This design was run with a modified .lib file in place of the original IHP SG13G2 PDK's. Gate delays, capacitances and power were changed (see the excerpt below), so these are not the results of the original IHP SG13G2. The PDK's .lef, .gds and wire RC files are unchanged.

$ cat config.mk
export PLATFORM = ihp-sg13g2
export DESIGN_NAME = pool_layer_2_stream
export DESIGN_NICKNAME = d
export VERILOG_FILES = /design/src/rtl/lenet_pkg.sv /design/src/rtl/pool_line_buffer.sv /design/src/rtl/pool_layer_2_stream.sv
export SDC_FILE = /design/constraint.sdc
export NUM_CORES = 1
export LEC_CHECK = 0
export BUFFER_PORTS_ARGS = -buffer_cell sg13g2_buf_2
export CORE_UTILIZATION = 55
export DETAILED_ROUTE_END_ITERATION = 10
export HOLD_SLACK_MARGIN = 0.06
export LIB_FILES = /design/modified/sg13g2_stdcell_typ_1p20V_25C.lib
export PLACE_DENSITY_LB_ADDON = 0.08
export SYNTH_ARGS = -nofsm -noshare
export SYNTH_HDL_FRONTEND = slang
export SYNTH_SLANG_ARGS = --single-unit
$ cat constraint.sdc
create_clock -name clk -period 5.2 [get_ports clk]
set_input_delay 1.04 -clock clk [delete_from_list [all_inputs] [get_ports clk]]
set_output_delay 1.04 -clock clk [all_outputs]
set_load 0.03 [all_outputs]
$ cat src/rtl/lenet_pkg.sv
// Shared LeNet definitions: pixel type, signed max helper and layer geometry.
// Used by the conv layers and the pooling stages.
package lenet_pkg;

  localparam int bitwidth      = 32;
  localparam int CONV2_OUT_DIM = 10;
  localparam int POOL2_OUT_DIM = 5;
  localparam int CONV2_CH      = 2;

  typedef logic signed [bitwidth-1:0] pixel_t;

  // Signed maximum; on a tie the first argument (the earlier pixel) is kept.
  function automatic pixel_t smax(pixel_t a, pixel_t b);
    return (b > a) ? b : a;
  endfunction

endpackage

$ cat src/rtl/pool_line_buffer.sv
// One-row buffer of horizontal pair maxima for the 2x2 pooling window.
// Single write port and an asynchronous read port sharing one address (col>>1).
// Contents are never reset; every entry is written on an even row before it is read.
module pool_line_buffer
  import lenet_pkg::*;
#(
  parameter int DEPTH = 5,
  parameter int AW    = 3
) (
  input  logic          clk,
  input  logic          we,
  input  logic [AW-1:0] addr,
  input  pixel_t        wdata,
  output pixel_t        rdata
);

  pixel_t mem [DEPTH];

  // Even-row pair maxima are captured here for use on the following odd row
  always_ff @(posedge clk) begin
    if (we) mem[addr] <= wdata;
  end

  assign rdata = mem[addr];

endmodule

$ cat src/rtl/pool_layer_2_stream.sv
// 2x2 / stride-2 signed max-pool over a raster pixel stream (channels sequential).
// Even columns park in a pair register, odd columns fold into a horizontal max,
// even rows park that max in a line buffer, odd rows finish the window and load
// a single-entry output register with valid/ready handshake.
// Build option: define RELU_EN to clamp negative pooled results to zero.
module pool_layer_2_stream #(
  parameter int bitwidth = lenet_pkg::bitwidth,
  parameter int IN_DIM   = lenet_pkg::CONV2_OUT_DIM,
  parameter int CHANNELS = lenet_pkg::CONV2_CH,
  localparam int CH_W    = (CHANNELS > 1) ? $clog2(CHANNELS) : 1
) (
  input  logic                clk,
  input  logic                rst,
  input  logic                in_valid,
  output logic                in_ready,
  input  logic [bitwidth-1:0] in_data,
  output logic                out_valid,
  input  logic                out_ready,
  output logic [bitwidth-1:0] out_data,
  output logic                out_last,
  output logic [CH_W-1:0]     out_ch
);

  import lenet_pkg::*;

  localparam int CNT_W    = (IN_DIM > 1) ? $clog2(IN_DIM) : 1;
  localparam int LB_DEPTH = (IN_DIM / 2 > 0) ? IN_DIM / 2 : 1;
  localparam int LB_AW    = (LB_DEPTH > 1) ? $clog2(LB_DEPTH) : 1;

  if (IN_DIM % 2 != 0) begin : g_dim_check
    $error("pool_layer_2_stream: IN_DIM must be even");
  end

  if (bitwidth != $bits(pixel_t)) begin : g_width_check
    $error("pool_layer_2_stream: bitwidth must match lenet_pkg::pixel_t");
  end

  logic [CNT_W-1:0] col;
  logic [CNT_W-1:0] row;
  logic [CH_W-1:0]  ch;
  pixel_t           pair;
  pixel_t           pix;
  pixel_t           pm;
  pixel_t           lb_rd;
  pixel_t           result;
  pixel_t           act;
  logic [LB_AW-1:0] lb_addr;
  logic             xfer;
  logic             col_last;
  logic             row_last;
  logic             ch_last;
  logic             lb_we;
  logic             res_valid;

  assign in_ready  = !out_valid | out_ready;
  assign xfer      = in_valid & in_ready;
  assign col_last  = (col == CNT_W'(IN_DIM - 1));
  assign row_last  = (row == CNT_W'(IN_DIM - 1));
  assign ch_last   = (ch == CH_W'(CHANNELS - 1));
  assign pix       = pixel_t'(in_data);
  assign pm        = smax(pair, pix);
  assign result    = smax(lb_rd, pm);
  assign lb_addr   = LB_AW'(col >> 1);
  assign lb_we     = xfer & col[0] & ~row[0];
  assign res_valid = xfer & col[0] & row[0];

  pool_line_buffer #(
    .DEPTH (LB_DEPTH),
    .AW    (LB_AW)
  ) u_line_buffer (
    .clk   (clk),
    .we    (lb_we),
    .addr  (lb_addr),
    .wdata (pm),
    .rdata (lb_rd)
  );

  // Optional fused activation applied to the finished window before registering
  always_comb begin
    act = result;
`ifdef RELU_EN
    if (result < 0) act = '0;
`endif
  end

  // Raster position counters: col fastest, then row, then channel; wrap starts a new frame
  always_ff @(posedge clk or posedge rst) begin
    if (rst) begin
      col <= '0;
      row <= '0;
      ch  <= '0;
    end else if (xfer) begin
      if (col_last) begin
        col <= '0;
        if (row_last) begin
          row <= '0;
          ch  <= ch_last ? '0 : ch + CH_W'(1);
        end else begin
          row <= row + CNT_W'(1);
        end
      end else begin
        col <= col + CNT_W'(1);
      end
    end
  end

  // Even-column pixel waits here for its odd-column partner
  always_ff @(posedge clk or posedge rst) begin
    if (rst) begin
      pair <= '0;
    end else if (xfer && !col[0]) begin
      pair <= pix;
    end
  end

  // Single-entry output register; a new result may replace a word consumed on the same edge
  always_ff @(posedge clk or posedge rst) begin
    if (rst) begin
      out_valid <= 1'b0;
      out_data  <= '0;
      out_last  <= 1'b0;
      out_ch    <= '0;
    end else if (res_valid) begin
      out_valid <= 1'b1;
      out_data  <= act;
      out_ch    <= ch;
      out_last  <= ch_last & row_last & col_last;
    end else if (out_ready) begin
      out_valid <= 1'b0;
    end
  end

endmodule

$ cat ihp-sg13g2_excerpts/config.mk
# Some lines of ihp-sg13g2/config.mk
# The design's config.mk overrides what is set with ?=.
export DONT_USE_CELLS += \
sg13g2_lgcp_1 \
sg13g2_sighold \
sg13g2_slgcp_1 \
sg13g2_dfrbp_2
export MIN_ROUTING_LAYER    ?= Metal2
export MAX_ROUTING_LAYER    ?= Metal5
$ cat ihp-sg13g2_excerpts/tech.lef
# Some lines of ihp-sg13g2/lef/sg13g2_tech.lef
LAYER Metal2
  TYPE ROUTING ;
  DIRECTION VERTICAL ;
  PITCH 0.48 ;
  WIDTH 0.20 ;
END Metal2
LAYER Metal3
  TYPE ROUTING ;
  DIRECTION HORIZONTAL ;
  PITCH 0.42 ;
  WIDTH 0.20 ;
END Metal3
LAYER Metal4
  TYPE ROUTING ;
  DIRECTION VERTICAL ;
  PITCH 0.48 ;
  WIDTH 0.20 ;
END Metal4
LAYER Metal5
  TYPE ROUTING ;
  DIRECTION HORIZONTAL ;
  PITCH 0.42 ;
  WIDTH 0.20 ;
END Metal5
# Some lines of ihp-sg13g2/lef/sg13g2_stdcell.lef
SITE CoreSite
  CLASS CORE ;
  SIZE 0.48 BY 3.78 ;
END CoreSite
$ cat ihp-sg13g2_excerpts/setRC.tcl
# Some lines of ihp-sg13g2/setRC.tcl
# kohm/um and pF/um, for estimates until the routed wires are extracted.
set_layer_rc -layer Metal2 -resistance 2.53519E-03 -capacitance 1.69121E-04
set_layer_rc -layer Metal3 -resistance 1.54329E-03 -capacitance 1.82832E-04
set_layer_rc -layer Metal4 -resistance 6.31424E-04 -capacitance 1.66454E-04
set_layer_rc -layer Metal5 -resistance 6.84051E-04 -capacitance 8.57431E-05
set_wire_rc -signal -resistance 2.07259E-03 -capacitance 1.73072E-04
set_wire_rc -clock -resistance 2.48603E-03 -capacitance 1.44812E-04
$ cat ihp-sg13g2_excerpts/modified/cells.lib
/* Modified .lib (not the original IHP SG13G2 values) */
/* Excerpt of the modified library that the flow read. It holds, for a selection of cell families,
   the type with the most total area after synthesis (run 1). Some cells of the worst setup path
   after synthesis (run 1) are included. Some of that path's arcs have their delay table, with only
   the index points near the path's slews and loads. Where several tables fit an arc's edges, the
   slowest sets its delay; tables that set no delay on this path are left out. The other tables are
   samples, cut to their first index points. Other cells, attributes and tables are omitted. */
/* /design/modified/sg13g2_stdcell_typ_1p20V_25C.lib (modified) */
library (sg13g2_stdcell_typ_1p20V_25C) {
  delay_model : table_lookup;
  capacitive_load_unit (1,pf);
  leakage_power_unit : "1pW";
  time_unit : "1ns";
  voltage_unit : "1V";
  nom_voltage : 1.2;
  power_lut_template (POWER_7x7ds1) {
    variable_1 : input_transition_time;
    variable_2 : total_output_net_capacitance;
  }
  lu_table_template (TIMING_DELAY_7x7ds1) {
    variable_1 : input_net_transition;
    variable_2 : total_output_net_capacitance;
  }
  power_lut_template (passive_POWER_7x1ds1) {
    variable_1 : input_transition_time;
  }
  cell (sg13g2_a21o_1) {
    area : 12.7008;
    pin (X) {
      direction : "output";
      function : "((A1*A2)+B1)";
      timing () {
        related_pin : "A2";
        timing_sense : positive_unate;
        timing_type : combinational;
        when : "!B1";
        cell_fall (TIMING_DELAY_7x7ds1) {
          index_1 ("0.0186, 0.0966");
          index_2 ("0.001, 0.0234, 0.039");
          values ( \
            "0.163901, 0.269004, 0.327977", \
            "0.214841, 0.321015, 0.379888" \
          );
        }
      }
    }
    pin (A1) {
      direction : "input";
      capacitance : 0.00239147;
    }
    pin (A2) {
      direction : "input";
      capacitance : 0.00247046;
    }
    pin (B1) {
      direction : "input";
      capacitance : 0.00231583;
    }
  }
  cell (sg13g2_a21oi_1) {
    area : 9.072;
    cell_leakage_power : 146.531;
    pin (Y) {
      direction : "output";
      function : "!((A1*A2)+B1)";
    }
    pin (A1) {
      direction : "input";
      capacitance : 0.00265225;
    }
    pin (A2) {
      direction : "input";
      capacitance : 0.00268355;
    }
    pin (B1) {
      direction : "input";
      capacitance : 0.0025329;
    }
  }
  cell (sg13g2_and2_1) {
    area : 9.072;
    cell_leakage_power : 249.074;
    pin (X) {
      direction : "output";
      function : "(A*B)";
      timing () {
        related_pin : "A";
        timing_sense : positive_unate;
        timing_type : combinational;
        cell_rise (TIMING_DELAY_7x7ds1) {
          index_1 ("0.0186, 0.0966, 0.174");
          index_2 ("0.001, 0.0234");
          values ( \
            "0.0914905, 0.186413", \
            "0.135912, 0.232178", \
            "0.165063, 0.262469" \
          );
        }
      }
    }
    pin (A) {
      direction : "input";
      capacitance : 0.00195777;
    }
    pin (B) {
      direction : "input";
      capacitance : 0.00195281;
    }
  }
  cell (sg13g2_buf_1) {
    area : 7.2576;
    cell_leakage_power : 164.372;
    pin (X) {
      direction : "output";
      function : "A";
    }
    pin (A) {
      direction : "input";
      capacitance : 0.00201442;
    }
  }
  cell (sg13g2_buf_8) {
    area : 23.5872;
    pin (X) {
      direction : "output";
      function : "A";
      timing () {
        related_pin : "A";
        timing_sense : positive_unate;
        timing_type : combinational;
        cell_rise (TIMING_DELAY_7x7ds1) {
          index_1 ("0.0186, 0.0966, 0.174, 0.3294");
          index_2 ("0.001, 0.1872");
          values ( \
            "0.0821295, 0.189205", \
            "0.137707, 0.246512", \
            "0.173866, 0.285556", \
            "0.226151, 0.344402" \
          );
        }
      }
    }
    pin (A) {
      direction : "input";
      capacitance : 0.00762354;
    }
  }
  cell (sg13g2_dfrbpq_1) {
    area : 48.9888;
    cell_leakage_power : 1087.4;
    pin (Q) {
      direction : "output";
      function : "IQ";
      timing () {
        related_pin : "CLK";
        timing_sense : non_unate;
        timing_type : rising_edge;
        cell_rise (TIMING_DELAY_7x7ds1) {
          index_1 ("0.0186, 0.0966");
          index_2 ("0.001, 0.0234, 0.039");
          values ( \
            "0.167254, 0.237065, 0.283413", \
            "0.207455, 0.277881, 0.324353" \
          );
        }
      }
    }
    pin (CLK) {
      direction : "input";
      capacitance : 0.00332362;
      internal_power () {
        rise_power (passive_POWER_7x1ds1) {
          index_1 ("0.0186, 0.0966, 0.174");
          values ( \
            "0.0124829, 0.0120464, 0.0120762" \
          );
        }
      }
    }
    pin (D) {
      direction : "input";
      capacitance : 0.00170354;
    }
    pin (RESET_B) {
      direction : "input";
      capacitance : 0.00610399;
    }
    ff (IQ,IQN) {
      clear : "RESET_B'";
      clocked_on : "CLK";
      next_state : "D";
    }
  }
  cell (sg13g2_inv_1) {
    area : 5.4432;
    cell_leakage_power : 121.596;
    pin (Y) {
      direction : "output";
      function : "!(A)";
    }
    pin (A) {
      direction : "input";
      capacitance : 0.00232263;
    }
  }
  cell (sg13g2_inv_2) {
    area : 7.2576;
    pin (Y) {
      direction : "output";
      function : "!(A)";
      timing () {
        related_pin : "A";
        timing_sense : negative_unate;
        timing_type : combinational;
        cell_fall (TIMING_DELAY_7x7ds1) {
          index_1 ("0.0186, 0.0966");
          index_2 ("0.001, 0.0468");
          values ( \
            "0.030799, 0.127567", \
            "0.0609082, 0.208703" \
          );
        }
      }
    }
    pin (A) {
      direction : "input";
      capacitance : 0.00459665;
    }
  }
  cell (sg13g2_mux2_1) {
    area : 18.144;
    cell_leakage_power : 475.434;
    pin (X) {
      direction : "output";
      function : "(!S*A0)+(S*A1)";
      timing () {
        related_pin : "S";
        timing_sense : positive_unate;
        timing_type : combinational;
        when : "(!A0 * A1)";
        cell_fall (TIMING_DELAY_7x7ds1) {
          index_1 ("0.0186, 0.0966");
          index_2 ("0.001, 0.0234");
          values ( \
            "0.104984, 0.16888", \
            "0.134558, 0.198675" \
          );
        }
      }
      timing () {
        related_pin : "S";
        timing_sense : negative_unate;
        timing_type : combinational;
        when : "(A0 * !A1)";
        cell_fall (TIMING_DELAY_7x7ds1) {
          index_1 ("0.0186, 0.0966");
          index_2 ("0.001, 0.0234");
          values ( \
            "0.134449, 0.198543", \
            "0.166832, 0.230857" \
          );
        }
      }
      internal_power () {
        related_pin : "S";
        rise_power (POWER_7x7ds1) {
          index_1 ("0.0186, 0.0966");
          index_2 ("0.001, 0.0234, 0.039");
          values ( \
            "0.00907677, 0.00945737, 0.00948487", \
            "0.00898543, 0.00934673, 0.00940513" \
          );
        }
      }
    }
    pin (A0) {
      direction : "input";
      capacitance : 0.0030308;
    }
    pin (A1) {
      direction : "input";
      capacitance : 0.00314422;
    }
    pin (S) {
      direction : "input";
      capacitance : 0.00550484;
    }
  }
  cell (sg13g2_nand2_1) {
    area : 7.2576;
    cell_leakage_power : 116.994;
    pin (Y) {
      direction : "output";
      function : "!(A*B)";
    }
    pin (A) {
      direction : "input";
      capacitance : 0.0023376;
    }
    pin (B) {
      direction : "input";
      capacitance : 0.00241228;
    }
  }
  cell (sg13g2_nand3_1) {
    area : 9.072;
    pin (Y) {
      direction : "output";
      function : "!(A*B*C)";
      timing () {
        related_pin : "A";
        timing_sense : negative_unate;
        timing_type : combinational;
        cell_fall (TIMING_DELAY_7x7ds1) {
          index_1 ("0.174, 0.3294");
          index_2 ("0.001, 0.0234");
          values ( \
            "0.0882022, 0.259899", \
            "0.11139, 0.320543" \
          );
        }
      }
    }
    pin (A) {
      direction : "input";
      capacitance : 0.00233261;
    }
    pin (B) {
      direction : "input";
      capacitance : 0.00243769;
    }
    pin (C) {
      direction : "input";
      capacitance : 0.00241313;
    }
  }
  cell (sg13g2_nor2_1) {
    area : 7.2576;
    cell_leakage_power : 132.678;
    pin (Y) {
      direction : "output";
      function : "!(A+B)";
      timing () {
        related_pin : "A";
        timing_sense : negative_unate;
        timing_type : combinational;
        cell_rise (TIMING_DELAY_7x7ds1) {
          index_1 ("0.0186, 0.0966, 0.174");
          index_2 ("0.001, 0.0234");
          values ( \
            "0.050757, 0.20923", \
            "0.0793888, 0.246888", \
            "0.0949463, 0.279747" \
          );
        }
      }
    }
    pin (A) {
      direction : "input";
      capacitance : 0.00279743;
    }
    pin (B) {
      direction : "input";
      capacitance : 0.00268554;
    }
  }
  cell (sg13g2_o21ai_1) {
    area : 9.072;
    cell_leakage_power : 279.874;
    pin (Y) {
      direction : "output";
      function : "!((A1+A2)*B1)";
      timing () {
        related_pin : "A2";
        timing_sense : negative_unate;
        timing_type : combinational;
        cell_rise (TIMING_DELAY_7x7ds1) {
          index_1 ("0.0186, 0.0966");
          index_2 ("0.001, 0.0234, 0.039");
          values ( \
            "0.0695957, 0.257473, 0.385246", \
            "0.104598, 0.29987, 0.428062" \
          );
        }
      }
      internal_power () {
        related_pin : "B1";
        rise_power (POWER_7x7ds1) {
          index_1 ("0.0186, 0.0966");
          index_2 ("0.001, 0.0234, 0.039");
          values ( \
            "0.00105295, 0.00137225, 0.00136751", \
            "0.00095759, 0.0012255, 0.00124973" \
          );
        }
      }
    }
    pin (A1) {
      direction : "input";
      capacitance : 0.00397843;
    }
    pin (A2) {
      direction : "input";
      capacitance : 0.00394191;
    }
    pin (B1) {
      direction : "input";
      capacitance : 0.00378736;
    }
  }
  cell (sg13g2_or2_1) {
    area : 9.072;
    cell_leakage_power : 124.087;
    pin (X) {
      direction : "output";
      function : "(A+B)";
    }
    pin (A) {
      direction : "input";
      capacitance : 0.00234531;
    }
    pin (B) {
      direction : "input";
      capacitance : 0.00218226;
    }
  }
  cell (sg13g2_or3_1) {
    area : 12.7008;
    pin (X) {
      direction : "output";
      function : "(A+B+C)";
      timing () {
        related_pin : "C";
        timing_sense : positive_unate;
        timing_type : combinational;
        cell_fall (TIMING_DELAY_7x7ds1) {
          index_1 ("0.0966, 0.174");
          index_2 ("0.001, 0.0234");
          values ( \
            "0.189349, 0.290346", \
            "0.220249, 0.322998" \
          );
        }
      }
    }
    pin (A) {
      direction : "input";
      capacitance : 0.00246452;
    }
    pin (B) {
      direction : "input";
      capacitance : 0.00240125;
    }
    pin (C) {
      direction : "input";
      capacitance : 0.00228293;
    }
  }
  cell (sg13g2_tiehi) {
    area : 7.2576;
    cell_leakage_power : 110.906;
    pin (L_HI) {
      direction : "output";
      function : "1";
    }
  }
  cell (sg13g2_xnor2_1) {
    area : 14.5152;
    cell_leakage_power : 377.848;
    pin (Y) {
      direction : "output";
      function : "!(A^B)";
      timing () {
        related_pin : "A";
        timing_sense : non_unate;
        timing_type : combinational;
        cell_rise (TIMING_DELAY_7x7ds1) {
          index_1 ("0.0186, 0.0966, 0.174");
          index_2 ("0.001, 0.0234");
          values ( \
            "0.0881217, 0.301992", \
            "0.132739, 0.354104", \
            "0.160456, 0.399115" \
          );
        }
      }
    }
    pin (A) {
      direction : "input";
      capacitance : 0.00494718;
    }
    pin (B) {
      direction : "input";
      capacitance : 0.00447771;
    }
  }
}
(results with the modified .lib)
# Yosys cells after proc, flatten, opt, wreduce, memory -nomap -nowiden
# Memories as Yosys holds them, arrays and structs flattened.
# Index checks and enable logic that the tools add are counted.
[totals]
ff_bits = 76
latchBits = 0
mem_bits_rw = 160
romBits = 0
inputBits = 36
output_inout_bits = 36
word_cells = 39
n_memories = 1
[op_classes]
addsub = 3
mul = 0
div = 0
magnitude_cmp = 2
n_eq_ne = 2
shift = 0
n_mux = 9
bitwise_logic = 8
n_reduce_logical = 6
[memory_table]
columns = ["memory", "depth", "word_bits", "rd", "rd_clocked_by_memory_dff", "write_ports", "line", "source"]
rows = [
  ["u_line_buffer.mem", 5, 32, 1, 0, 1, "pool_line_buffer.sv:17", "pixel_t mem [DEPTH];"],
]
[op_table]
columns = ["cell", "n"]
rows = [
  ["> comparator 32 bit", 2],
  ["2-to-1 mux 32 bit", 2],
  ["adder 4 x 1 -> 4 bit (second input constant)", 2],
  ["== test 4 bit (second input constant)", 2],
  ["2-to-1 mux 4 bit", 2],
  ["AND 1 bit", 6],
  ["2-to-1 mux 1 bit", 5],
  ["AND reduction 3 bit", 1],
  ["zero test 1 bit", 2],
  ["AND reduction 2 bit", 1],
  ["nonzero test 2 bit", 1],
  ["adder 1 bit (second input constant)", 1],
  ["logical AND 1 bit", 1],
  ["NOT 1 bit", 1],
  ["OR 1 bit", 1],
]

# Depth between registers and ports, before layout
# Gate-level depths: netlist (run 1).
[logic_depth]
ltp_word = 7
depth_mapped = 21
mapped_depth_nobuf = 14

# Cells and area by module
# From an unflattened synthesis (run 1), not the netlist that was laid out.
[unflattened]
hier_cells = 1498
hier_area_um2 = 25609.8
[by_module_without_submodules]
columns = ["mod", "n_inst", "cells_each", "area_per_inst_um2", "seq_area_each_um2"]
rows = [
  ["pool_line_buffer", 1, 555, 13444.3, 7838.2],
  ["pool_layer_2_stream", 1, 943, 12165.6, 3723.1],
]

# Worst setup path after synthesis (run 1)
# OpenSTA, ideal clock, no wires.
[synth_path]
kind = "input to register"
start = "input port in_data[2]"
end = "register out_data[15]"
setup_ns = 0.147
t_arrival_ns = 4.304
required_time_ns = 5.053
path_slack_ns = 0.750
path_stages = 19
n_path_buf = 5
path_cell_list = "buf_8 -> inv_2 -> a221oi_1 -> a221oi_1 -> or3_1 -> a221oi_1 -> o21ai_1 -> buf_8 -> mux2_1 -> buf_8 -> a221oi_1 -> nand3_1 -> a21o_1 -> a21o_1 -> a221oi_1 -> buf_8 -> buf_16 -> mux2_1 -> o21ai_1"
[synth_via]
elab_chain_cells = 4
[synth_lines]
columns = ["element", "line", "source"]
rows = [
  ["start, declared", "pool_layer_2_stream.sv:16", "input logic [bitwidth-1:0] in_data,"],
  ["> comparator 32 bit", "lenet_pkg.sv:14", "return (b > a) ? b : a;"],
  ["2-to-1 mux 32 bit (*)", "lenet_pkg.sv:14", ""],
  ["> comparator 32 bit", "lenet_pkg.sv:14", ""],
  ["2-to-1 mux 32 bit (*)", "lenet_pkg.sv:14", ""],
  ["end signal, assigned", "pool_layer_2_stream.sv:125", "out_data <= act;"],
  ["end, declared", "pool_layer_2_stream.sv:19", "output logic [bitwidth-1:0] out_data,"],
]
# Mark *: on every way between the ends. The rest lies on a longest branch, timed or not.
# A chain may end at the register's enable or synchronous reset.

# Worst setup path in the final report (run 1)
[layout_path]
start = "input port in_data[14]"
end = "register out_data[19]"
# Same word-level chain as after synthesis.

# The excerpt's cells in the synthesized netlist (run 1)
[synth_cell_usage]
columns = ["lib_cell", "n", "area_um2"]
rows = [
  ["dfrbpq_1", 236, 11561.4],
  ["mux2_1", 111, 2014.0],
  ["o21ai_1", 155, 1406.2],
  ["a21oi_1", 138, 1251.9],
  ["nor2_1", 163, 1183.0],
  ["nand2_1", 148, 1074.1],
  ["buf_1", 113, 820.1],
  ["xnor2_1", 39, 566.1],
  ["inv_1", 65, 353.8],
  ["and2_1", 22, 199.6],
  ["a21o_1", 14, 177.8],
  ["buf_8", 7, 165.1],
  ["nand3_1", 14, 127.0],
  ["or2_1", 11, 99.8],
  ["inv_2", 2, 14.5],
  ["or3_1", 1, 12.7],
  ["tiehi", 1, 7.3],
  ["other types (17)", 237, 2883.5],
  ["all cells", 1477, 23917.9],
]

# Slew, load and delay along the worst setup path after synthesis (run 1)
# OpenSTA, ideal clock, no wires.
[synth_path_start]
kind = "input to register"
input_arrival_ns = 1.0400
[synth_arcs]
columns = ["lib_cell", "arc", "edges", "in_slew_ns", "load_pF", "arc_delay_ns"]
rows = [
  ["buf_8", "A to X", "rise to rise", 0.0000, 0.0209, 0.0803],
  ["inv_2", "A to Y", "rise to fall", 0.0339, 0.0054, 0.0470],
  ["a221oi_1", "B2 to Y", "fall to rise", 0.0308, 0.0049, 0.2396],
  ["a221oi_1", "A1 to Y", "rise to fall", 0.2141, 0.0022, 0.2081],
  ["or3_1", "C to X", "fall to fall", 0.1581, 0.0026, 0.2211],
  ["a221oi_1", "B1 to Y", "fall to rise", 0.0474, 0.0041, 0.2170],
  ["o21ai_1", "A1 to Y", "rise to fall", 0.2109, 0.0075, 0.1554],
  ["buf_8", "A to X", "fall to fall", 0.1006, 0.0486, 0.1743],
  ["mux2_1", "S to X", "fall to fall", 0.0530, 0.0075, 0.1366],
  ["buf_8", "A to X", "fall to fall", 0.0473, 0.0229, 0.1242],
  ["a221oi_1", "A2 to Y", "fall to rise", 0.0369, 0.0047, 0.2590],
  ["nand3_1", "A to Y", "rise to fall", 0.2115, 0.0024, 0.1054],
  ["a21o_1", "A2 to X", "fall to fall", 0.0799, 0.0024, 0.2107],
  ["a21o_1", "A2 to X", "fall to fall", 0.0450, 0.0026, 0.1886],
  ["a221oi_1", "B1 to Y", "fall to rise", 0.0442, 0.0078, 0.2690],
  ["buf_8", "A to X", "rise to rise", 0.2844, 0.0592, 0.2474],
  ["buf_16", "A to X", "rise to rise", 0.0778, 0.0556, 0.1403],
  ["mux2_1", "S to X", "rise to fall", 0.0445, 0.0037, 0.1530],
  ["o21ai_1", "A2 to Y", "fall to rise", 0.0435, 0.0017, 0.0866],
]
[synth_path_end]
t_arrival_ns = 4.3035
required_time_ns = 5.0534
path_slack_ns = 0.7498

(results with the modified .lib)
==> summary.txt, run 1 <==
STA
  – RSZ-0062 raised after global routing: false
  – Slew margin rel.: 64.27%
  – Slew @ Worst Pin: 0.8959 ns
  – Fin crit period: 4.944 ns
  – Peak Freq: 202.3 MHz
  – Setup TNS: 0 ns
  – Final cycle utilization of the critical path: 95.07%
  – Max-fanout violation count: 0
  – Final Skew: around 0.013 ns
  – Pins Over Slew Limit: 0
  – Hold WS: 0.3134 ns
  – Final Hold Vio Count: 0
  – Final setup vio count: 0

Route
  – ANT nets after route: 0
  – Routed via count: 10,760
  – Initial drt markers: 698
  – Overall routed net length: 45.71 mm
  – Vias per inst: just over 6
  – First-pass iteration count of the detailed router: 5
  – Residual DRC: 0
  – Wirelength per Cell: ~26 µm

Synth
  – Synth Area per Inst: 16.19 µm²
  – Register area share after synthesis: 48.34%
  – Synth top area share: 48.34%
  – Dominant cells by area after synthesis: dfrbpq_1, mux2_1, o21ai_1
  – Synth warnings: 1
  – Synth area leader: dfrbpq_1
  – Syn Inst Count: about 1,500
  – Synth unique cells: 34
  – Yosys reg bits: 236
  – Synth Cell Area: 0.02392 mm²

Global route
  – Grt ovf: 0
  – First-pass GRT wire length: ~72 mm
  – Initial antenna violation count: 0
  – Pin count of the biggest net entering global routing: 9
  – GRT Util Overall: between 10 and 15%
  – Vias in the first global route: 10,760

Placement
  – Port Buffers: 71
  – DP Area: about 0.025 mm²
  – Routability cong.: 0.5018
  – Detailed placement HPWL: ~36 mm

CTS
  – CTS tree: done
  – Root Driver: buf_8
  – H-tree levels: 3
  – Clock sinks: 236
  – Post-CTS setup buffer count: 0
  – Number of buffers created by CTS: 39
  – CTS clk-pin slew, worst paths: 0.04 ns
  – Worst skew pair latency: 0.46 ns
  – Max Root-Sink Buffers: 3
  – Hold-fix buffers, CTS: 0

Floorplanning
  – Core Rows: 54
  – Die Y: 243.5 µm
  – Total core area: 0.04242 mm²
  – Die X: between 200 and 250 µm
  – Tapcells: 0
  – Initial core utilization: 56.38%
  – Ports: 72
  – Area of the die: slightly below 0.06 mm²

Critical path
  – CP Data Arrival Time: ~5.3 ns
  – Crit Path Class: primary input to flip-flop
  – Critical path, cell by cell: buf_2 > nor2b_1 > nor4_2 > nand4_1 > nor4_1 > a22oi_1 > o21ai_1 > buf_2 > buf_1 > mux2_1 > a22oi_1 > a221oi_1 > o21ai_1 > nor2b_1 > a221oi_1 > buf_2 > buf_2 > mux2_1 > o21ai_1
  – CP top delay family: compound AO/OA/AOI/OAI gates
  – Endpoint class of the critical path: flip-flop
  – Startpoint types: primary input
  – R2R depth: 17
  – Reg2reg end: out_data[19]$_DFFE_PP0P_
  – Slowest cell delay on critical path: 0.39 ns
  – Worst setup endpoint: out_data[19]$_DFFE_PP0P_
  – WP data required: 5.51 ns
  – Worst path bufs/invs: 5
  – WP depth: 19
  – CP Max Fanout: 8
  – Setup crit start: in_data[14]
  – Crit path max-delay cell type: a221oi_1
  – R2r startpoint: col[3]$_DFFE_PP0P_
  – R2r setup slk: between 0.4 and 0.5 ns
  – Worst path most repeated cell: buf_2

Final layout
  – Finished Cell Area: 0.02721 mm²
  – Share of layout cells above drive strength 1: 7.526%
  – Nets@finish: about 1,800
  – Area grow syn2layout: 13.74%
  – Antenna diodes: 0
  – FILL cells: 2,118

Pwr
  – Pleak: 2099 nW
  – IR drop worst, VDD: ~6.4 mV
  – Pwr/cell area: 346.7 mW/mm²

Worst hold path
  – Worst Min Path Start: u_line_buffer.mem[1][30]$_DFFE_PP_
  – Worst hold path type: flip-flop to flip-flop

Run status
  – Status: finished clean

Run
  – Max Cap Violations: 0
## worst register-to-register path, stage by stage, from the launching register on
cell and delay [ns]:
dfrbpq_1 0.23, buf_1 0.25, inv_1 0.13, and2_1 0.33, buf_1 0.28, a221oi_1 0.77
xnor2_1 0.28, a221oi_1 0.25, mux2_1 0.16, nand4_1 0.17, nor3_1 0.20, nand3_1 0.16
a21o_1 0.23, a221oi_1 0.30, buf_2 0.34, buf_2 0.24, mux2_1 0.18, o21ai_1 0.10
## sequential cells by signal, indices dropped and copies added (netlist names)
register	flops
u_line_buffer.mem	160
out_data	32
pair	32
col	4
row	4
ch	1
out_ch	1
out_last	1
out_valid	1
## stage by stage
step                setup slack (ns)  instances  utilization (%)  power [mW]
floorplan                     0.7498       1636                -       7.187
global placement            -0.07559       1712            60.08       7.926
detailed placement           -0.2223       1712            60.08       7.995
CTS                           0.2366       1754            64.10       9.438
global route                 0.01520       1754            64.13       9.958
finish                        0.2562       1754            64.13       9.434
## what timing repair did
action,CTS,global route
hold endpoints to repair,0,0
endpoints found under the setup margin,0,25
gates resized for setup,0,1
## per-layer routing
metal	part of all wire, %	global-route usage, %	vias to the layer above	routed length, µm
Metal5	0.19	0	-	86
Metal4	3.2	0.06622	9	1471
Metal3	41	15.26	248	18850
Metal2	55	26.88	4905	25300
Metal1	-	-	5596	-
## worst min-delay path by stage
stage | end | cells past startpoint | slack, ns
2_1_floorplan | u_line_buffer.mem[0][16]$_DFFE_PP_ | 2 | 0.29
3_3_place_gp | out_data[24]$_DFFE_PP0P_ | 2 | 0.30
3_5_place_dp | u_line_buffer.mem[1][25]$_DFFE_PP_ | 2 | 0.30
4_1_cts | u_line_buffer.mem[1][25]$_DFFE_PP_ | 2 | 0.32
5_1_grt | u_line_buffer.mem[1][25]$_DFFE_PP_ | 2 | 0.33
6_report | u_line_buffer.mem[1][30]$_DFFE_PP_ | 2 | 0.31
## cell families after synthesis
| logic type | Yosys count | synth area share [%] |
|---|---|---|
| compound gates | 389 | 16.28 |
| xor+xnor | 45 | 2.731 |
| buf+inv | 225 | 7.783 |
| flops | 236 | 48.34 |
| mux | 116 | 9.217 |
| other cells | 1 | 0.03034 |
| simple gates | 465 | 15.62 |
## power by group
part	internal [mW]	switching, mW
sequential	4.06	0.344
clock	0.886	0.560
combinational	1.53	2.05
## layout by cell type (no fill, tap or decap), drive strengths merged, types with 39 or more instances in the layout
master  instances
nand2         148
nor2          163
a21oi         142
xnor2          39
buf           276
mux2          111
o21ai         155
dfrbpq        236
inv            67
tiehi         160
a221oi         42
## cell usage after synthesis
cell type	n
nor3_1	12
nand3_1	14
dfrbpq_1	236
nor2_1	163
buf_1	113
and2_1	22
and4_1	3
buf_2	25
a21o_1	14
or3_1	1
xor2_1	6
mux4_1	5
a221oi_1	42
nand3b_1	4
nor2b_1	28
inv_1	65
xnor2_1	39
nand2b_1	37
a21oi_2	4
nor4_1	8
tiehi	1
inv_2	2
a21oi_1	138
or4_1	1
buf_16	3
or2_1	11
nand2_1	148
buf_4	10
a22oi_1	36
mux2_1	111
o21ai_1	155
buf_8	7
nand4_1	11
and3_1	2
## layout make-up
cell class | instances | area [µm²] | share of cell area (%)
clock buffers | 42 | 1709 | 6.282
inverters | 67 | 368.3 | 1.354
multi-input cells | 1015 | 10500 | 38.59
flip-flops and latches | 236 | 11560 | 42.49
tie cells | 160 | 1161 | 4.268
repair buffers | 234 | 1907 | 7.009
Power figures use the tool's default switching activity.
==> run 2, diff against run 1 <==
--- a/config.mk
+++ b/config.mk
@@ -11,6 +11,7 @@
 export HOLD_SLACK_MARGIN = 0.06
 export LIB_FILES = /design/modified/sg13g2_stdcell_typ_1p20V_25C.lib
 export PLACE_DENSITY_LB_ADDON = 0.08
+export RECOVER_POWER = 100
 export SYNTH_ARGS = -nofsm -noshare
 export SYNTH_HDL_FRONTEND = slang
 export SYNTH_SLANG_ARGS = --single-unit
(results with the modified .lib)
==> summary.txt, run 2 (synthesized netlist as in run 1, its figures left out) <==
Run status
  – Status: finished clean

CTS
  – CTS tree: done
  – CTS clk-pin slew, worst paths: 0.04 ns
  – Number of buffers created by CTS: 39
  – Worst skew pair latency: around 0.45 ns
  – Clock sinks: 236
  – H-tree levels: 3
  – Root Driver: buf_8
  – Hold-fix buffers, CTS: 0
  – Max Root-Sink Buffers: 3

Critical path
  – WP data required: 5.50 ns
  – Startpoint types: primary input
  – CP Max Fanout: 8
  – R2r startpoint: col[3]$_DFFE_PP0P_
  – Setup crit start: in_data[13]
  – Crit Path Class: primary input to flip-flop
  – Endpoint class of the critical path: flip-flop
  – CP Data Arrival Time: 5.25 ns

STA
  – Peak Freq: 202.0 MHz
  – Pins Over Slew Limit: 0
  – Final setup vio count: 0
  – RSZ-0062 raised after global routing: false
  – Final Skew: 0.01167 ns
  – Slew @ Worst Pin: 0.9046 ns
  – Max-fanout violation count: 0
  – Final Worst Setup Slack: 0.2492 ns
  – Hold WS: 0.3139 ns
  – Slew margin rel.: 63.92%
  – Fin crit period: 4.951 ns
  – Final Hold Vio Count: 0
  – Final cycle utilization of the critical path: 95.21%

Pwr
  – Pwr Total: 9.405 mW
  – IR drop worst, VDD: between 6 and 7 mV
  – Pwr/cell area: 346.8 mW/mm²
  – Pleak: 2100 nW

Placement
  – Detailed placement HPWL: 36.44 mm
  – Setup WS pre-CTS: -0.2223 ns
  – Post-Place Cells: 1,712
  – DP Area: 0.02549 mm²
  – Port Buffers: 71
  – Routability cong.: 0.5018

Floorplanning
  – Die Y: 243.5 µm
  – Initial core utilization: 56.38%
  – Area of the die: about 0.06 mm²
  – Tapcells: 0
  – Ports: 72
  – Core Rows: 54
  – Total core area: 0.04242 mm²
  – Die X: 243.5 µm

Final layout
  – Leading cell type in the layout, fill and taps excluded: dfrbpq_1
  – Nets@finish: 1,789
  – Largest register by flop count: u_line_buffer.mem
  – Fin cells: 1,754
  – Share of layout cells above drive strength 1: 5.188%
  – Area grow syn2layout: 13.37%
  – Commonest non-fill, non-tap cells in the layout: dfrbpq_1, buf_1, nor2_1
  – Finished Cell Area: 0.02712 mm²
  – FILL cells: 2,139
  – Antenna diodes: 0
  – Largest regs: u_line_buffer.mem (160), out_data (32), pair (32)
  – Max reg flops: 160

Global route
  – GRT Util Overall: between 10% and 20%
  – Metal2 usage: a little over a quarter
  – Pin count of the biggest net entering global routing: 9
  – First-pass GRT wire length: 71.68 mm
  – Global Route Metal3 Usage: approximately 15%
  – Initial antenna violation count: 0
  – Grt ovf: 0
  – Vias in the first global route: 10,760
  – Most crowded layer after global routing: Metal2
  – Global Route Metal4 Usage: less than 1%

Route
  – ANT nets after route: 0
  – Vias per inst: 6.117
  – Residual DRC: 0
  – First-pass iteration count of the detailed router: 5
  – Wirelength per Cell: ~26 µm
  – Overall routed net length: 45.61 mm
  – Routed via count: around 11,000
  – Initial drt markers: 628

Worst hold path
  – Worst hold path type: flip-flop to flip-flop
  – Worst Min Path Start: u_line_buffer.mem[1][30]$_DFFE_PP_

Run
  – Max Cap Violations: 0
[run 2: changes by cell type in the layout (fill, tap and decap cells not counted)]
cell / change
buf_1: +37
a21oi_2: -4
a21oi_1: +4
buf_2: -37
[run 2: worst paths after layout]
| kind | to | cells past startpoint | slack [ns] |
|---|---|---|---|
| worst min-delay path | u_line_buffer.mem[1][30]$_DFFE_PP_ | 2 | 0.31 |
| worst min register to register | u_line_buffer.mem[1][30]$_DFFE_PP_ | 2 | 0.31 |
| worst max-delay path | out_data[19]$_DFFE_PP0P_ | 20 | 0.25 |
| worst max register to register | out_data[19]$_DFFE_PP0P_ | 17 | 0.54 |
| max in group asynchronous | out_data[16]$_DFFE_PP0P_ | 5 | 2.78 |
| min in group asynchronous | out_data[13]$_DFFE_PP0P_ | 2 | 1.22 |
[run 2: repair_timing]
| item | 4_1_cts | 5_1_grt |
|---|---|---|
| setup buffers | 0 | 0 |
| setup endpoints to repair | 0 | 25 |
| resized for setup | 0 | 1 |
[run 2: stage by stage]
step	utilization, %	setup TNS, ns
2_1_floorplan	-	0
3_3_place_gp	60.08	-1.004
3_5_place_dp	60.08	-4.385
4_1_cts	64.10	0
5_1_grt	63.92	0
6_report	63.92	0
[run 2: metal layers]
metal | part of all wire [%] | routed length, µm
Metal5 | 0.0088 | 4
Metal4 | 3.0 | 1377
Metal3 | 41 | 18900
Metal2 | 56 | 25330
[run 2: layout make-up]
type	count	area (µm²)	share of cell area (%)
inverters	67	368.3	1.358
tie cells	160	1161	4.282
flip-flops and latches	236	11560	42.63
clock buffers	42	1709	6.303
multi-input cells	1015	10480	38.64
repair buffers	234	1840	6.784
[run 2: report_power, final]
group / total (mW) / internal, mW / switching [mW]
Combinational: 3.56 / 1.51 / 2.04
Sequential: 4.41 / 4.06 / 0.344
Clock: 1.44 / 0.886 / 0.557
[run 2: critical path: stages]
cell      delay [ns]
buf_2           0.12
xor2_1          0.19
nor4_2          0.26
nand4_1         0.21
nor4_1          0.38
a22oi_1         0.22
o21ai_1         0.15
buf_2           0.25
buf_1           0.28
buf_2           0.27
mux2_1          0.15
nand2_1         0.07
a21oi_1         0.12
nand3_1         0.14
a21o_1          0.23
a221oi_1        0.30
buf_2           0.34
buf_2           0.24
mux2_1          0.19
o21ai_1         0.10
==> run 3, diff against run 2 <==
--- a/config.mk
+++ b/config.mk
@@ -6,7 +6,9 @@
 export NUM_CORES = 1
 export LEC_CHECK = 0
 export BUFFER_PORTS_ARGS = -buffer_cell sg13g2_buf_2
-export CORE_UTILIZATION = 55
+export CELL_PAD_IN_SITES_DETAIL_PLACEMENT = 0
+export CELL_PAD_IN_SITES_GLOBAL_PLACEMENT = 1
+export CORE_UTILIZATION = 50
 export DETAILED_ROUTE_END_ITERATION = 10
 export HOLD_SLACK_MARGIN = 0.06
 export LIB_FILES = /design/modified/sg13g2_stdcell_typ_1p20V_25C.lib
(results with the modified .lib)
==> summary.txt, run 3 (synthesized netlist as in run 1, its figures left out) <==
Pwr
  – Pwr/cell area: 348.5 mW/mm²
  – Pleak: ~2600 nW
  – IR drop worst, VDD: 12.32 mV
  – Pwr Total: about 9.5 mW

Final layout
  – Max reg flops: 160
  – Area grow syn2layout: 13.51%
  – Commonest non-fill, non-tap cells in the layout: dfrbpq_1, buf_1, nor2_1
  – Leading cell type in the layout, fill and taps excluded: dfrbpq_1
  – FILL cells: 2,600
  – Largest register by flop count: u_line_buffer.mem
  – Nets@finish: 1,786
  – Fin util: approximately 58%
  – Largest regs: u_line_buffer.mem (160), out_data (32), pair (32)
  – Fin cells: 1,751
  – Antenna diodes: 0
  – Finished Cell Area: 0.02715 mm²
  – Share of layout cells above drive strength 1: 5.368%

Run
  – Max Cap Violations: 0

Placement
  – Post-Place Cells: ~1,700
  – Port Buffers: 71
  – Setup WS pre-CTS: 0.05898 ns
  – Routability cong.: approximately 0.5
  – DP Area: roughly 0.026 mm²
  – Detailed placement HPWL: 37.59 mm

STA
  – Max-fanout violation count: 0
  – RSZ-0062 raised after global routing: false
  – Fin crit period: roughly 4.8 ns
  – Pins Over Slew Limit: 0
  – Slew @ Worst Pin: 0.9430 ns
  – Peak Freq: 210.3 MHz
  – Hold WS: 0.3115 ns
  – Setup TNS: 0 ns
  – Slew margin rel.: 62.39%
  – Final cycle utilization of the critical path: 91.46%
  – Final Skew: around 0.019 ns
  – Final Worst Setup Slack: ~0.44 ns
  – Final Hold Vio Count: 0
  – Final setup vio count: 0

CTS
  – CTS-repair resized insts: 0
  – Number of buffers created by CTS: 39
  – Max Root-Sink Buffers: 3
  – Hold-fix buffers, CTS: 0
  – CTS tree: done
  – Clock sinks: 236
  – Root Driver: buf_8
  – Worst skew pair latency: ~0.47 ns
  – Post-CTS setup buffer count: 0
  – CTS clk-pin slew, worst paths: 0.04 ns
  – H-tree levels: 3

Global route
  – Grt ovf: 0
  – Vias in the first global route: 10,750
  – First-pass GRT wire length: 74.13 mm
  – GRT Util Overall: 9.818%
  – Initial antenna violation count: 0
  – Pin count of the biggest net entering global routing: 9

Worst hold path
  – Worst hold path type: flip-flop to flip-flop

Critical path
  – Slowest cell delay on critical path: 0.37 ns
  – Crit path max-delay cell type: nor4_1
  – Worst path most repeated cell: buf_8
  – CP Data Arrival Time: 5.07 ns
  – CP Max Fanout: 8
  – Endpoint class of the critical path: flip-flop
  – Critical path, cell by cell: buf_1 > xor2_1 > nor4_1 > nand4_1 > nor4_1 > a22oi_1 > o21ai_1 > buf_8 > buf_8 > mux2_1 > a221oi_1 > nand3_1 > a21o_1 > a21o_1 > a221oi_1 > buf_2 > buf_8 > mux2_1 > o21ai_1
  – WP data required: between 5 and 6 ns
  – Startpoint types: primary input
  – Crit Path Class: primary input to flip-flop

Floorplanning
  – Initial core utilization: 50.83%
  – Tapcells: 0
  – Core Rows: 57
  – Die Y: 253.7 µm
  – Ports: just over 70
  – Total core area: 0.04706 mm²
  – Die X: 253.7 µm
  – Area of the die: roughly 0.064 mm²

Route
  – Overall routed net length: roughly 48 mm
  – Wirelength per Cell: roughly 28 µm
  – Routed via count: 10,780
  – First-pass iteration count of the detailed router: 5
  – Initial drt markers: just over 500
  – Residual DRC: 0
  – ANT nets after route: 0
  – Vias per inst: 6.157

Run status
  – Status: finished clean
==> run 3: final cells by class <==
| cell class | instances | area [µm²] | area share, % |
|---|---|---|---|
| Timing Repair Buffer | 231 | 1883 | 6.937 |
| Multi-Input combinational cell | 1015 | 10470 | 38.55 |
| Clock buffer | 42 | 1709 | 6.295 |
| Tie cell | 160 | 1161 | 4.277 |
| Inverter | 67 | 368.3 | 1.357 |
| Sequential cell | 236 | 11560 | 42.58 |
==> run 3: critical path, delay by kind of cell <==
family | cells | cell delay [ns]
buffers and inverters | 5 | 1.09
AOI/OAI and AO/OA | 7 | 1.42
and+or+nand+nor | 4 | 1.00
xor gates and xnor gates | 1 | 0.20
muxes | 2 | 0.32
==> run 3: power breakdown <==
part / internal (mW) / total [mW] / switching, mW
clock: 0.886 / 1.46 / 0.575
combinational: 1.54 / 3.58 / 2.05
sequential: 4.06 / 4.42 / 0.355
total: 6.48 / 9.46 / 2.98
==> run 3: path summary, 6_finish.rpt <==
kind | startpoint | slack, ns | to | depth (start not counted)
worst min register to register | u_line_buffer.mem[1][26]$_DFFE_PP_ | 0.31 | u_line_buffer.mem[1][26]$_DFFE_PP_ | 2
worst max register to register | col[1]$_DFFE_PP0P_ | 0.50 | out_data[27]$_DFFE_PP0P_ | 16
min in group asynchronous | rst | 1.32 | pair[4]$_DFFE_PP0P_ | 2
max in group asynchronous | rst | 2.68 | row[2]$_DFFE_PP0P_ | 5
worst max-delay path | in_data[13] | 0.44 | out_data[27]$_DFFE_PP0P_ | 19
worst min-delay path | u_line_buffer.mem[1][26]$_DFFE_PP_ | 0.31 | u_line_buffer.mem[1][26]$_DFFE_PP_ | 2
==> run 3: routing by layer <==
metal   routed length (µm)  vias to the layer above  GRT usage [%]
Metal2               26760                     5008          25.60
Metal1                   -                     5590              -
Metal5                   0                        -              0
Metal3               20060                      183          14.67
Metal4                1356                        0         0.1748
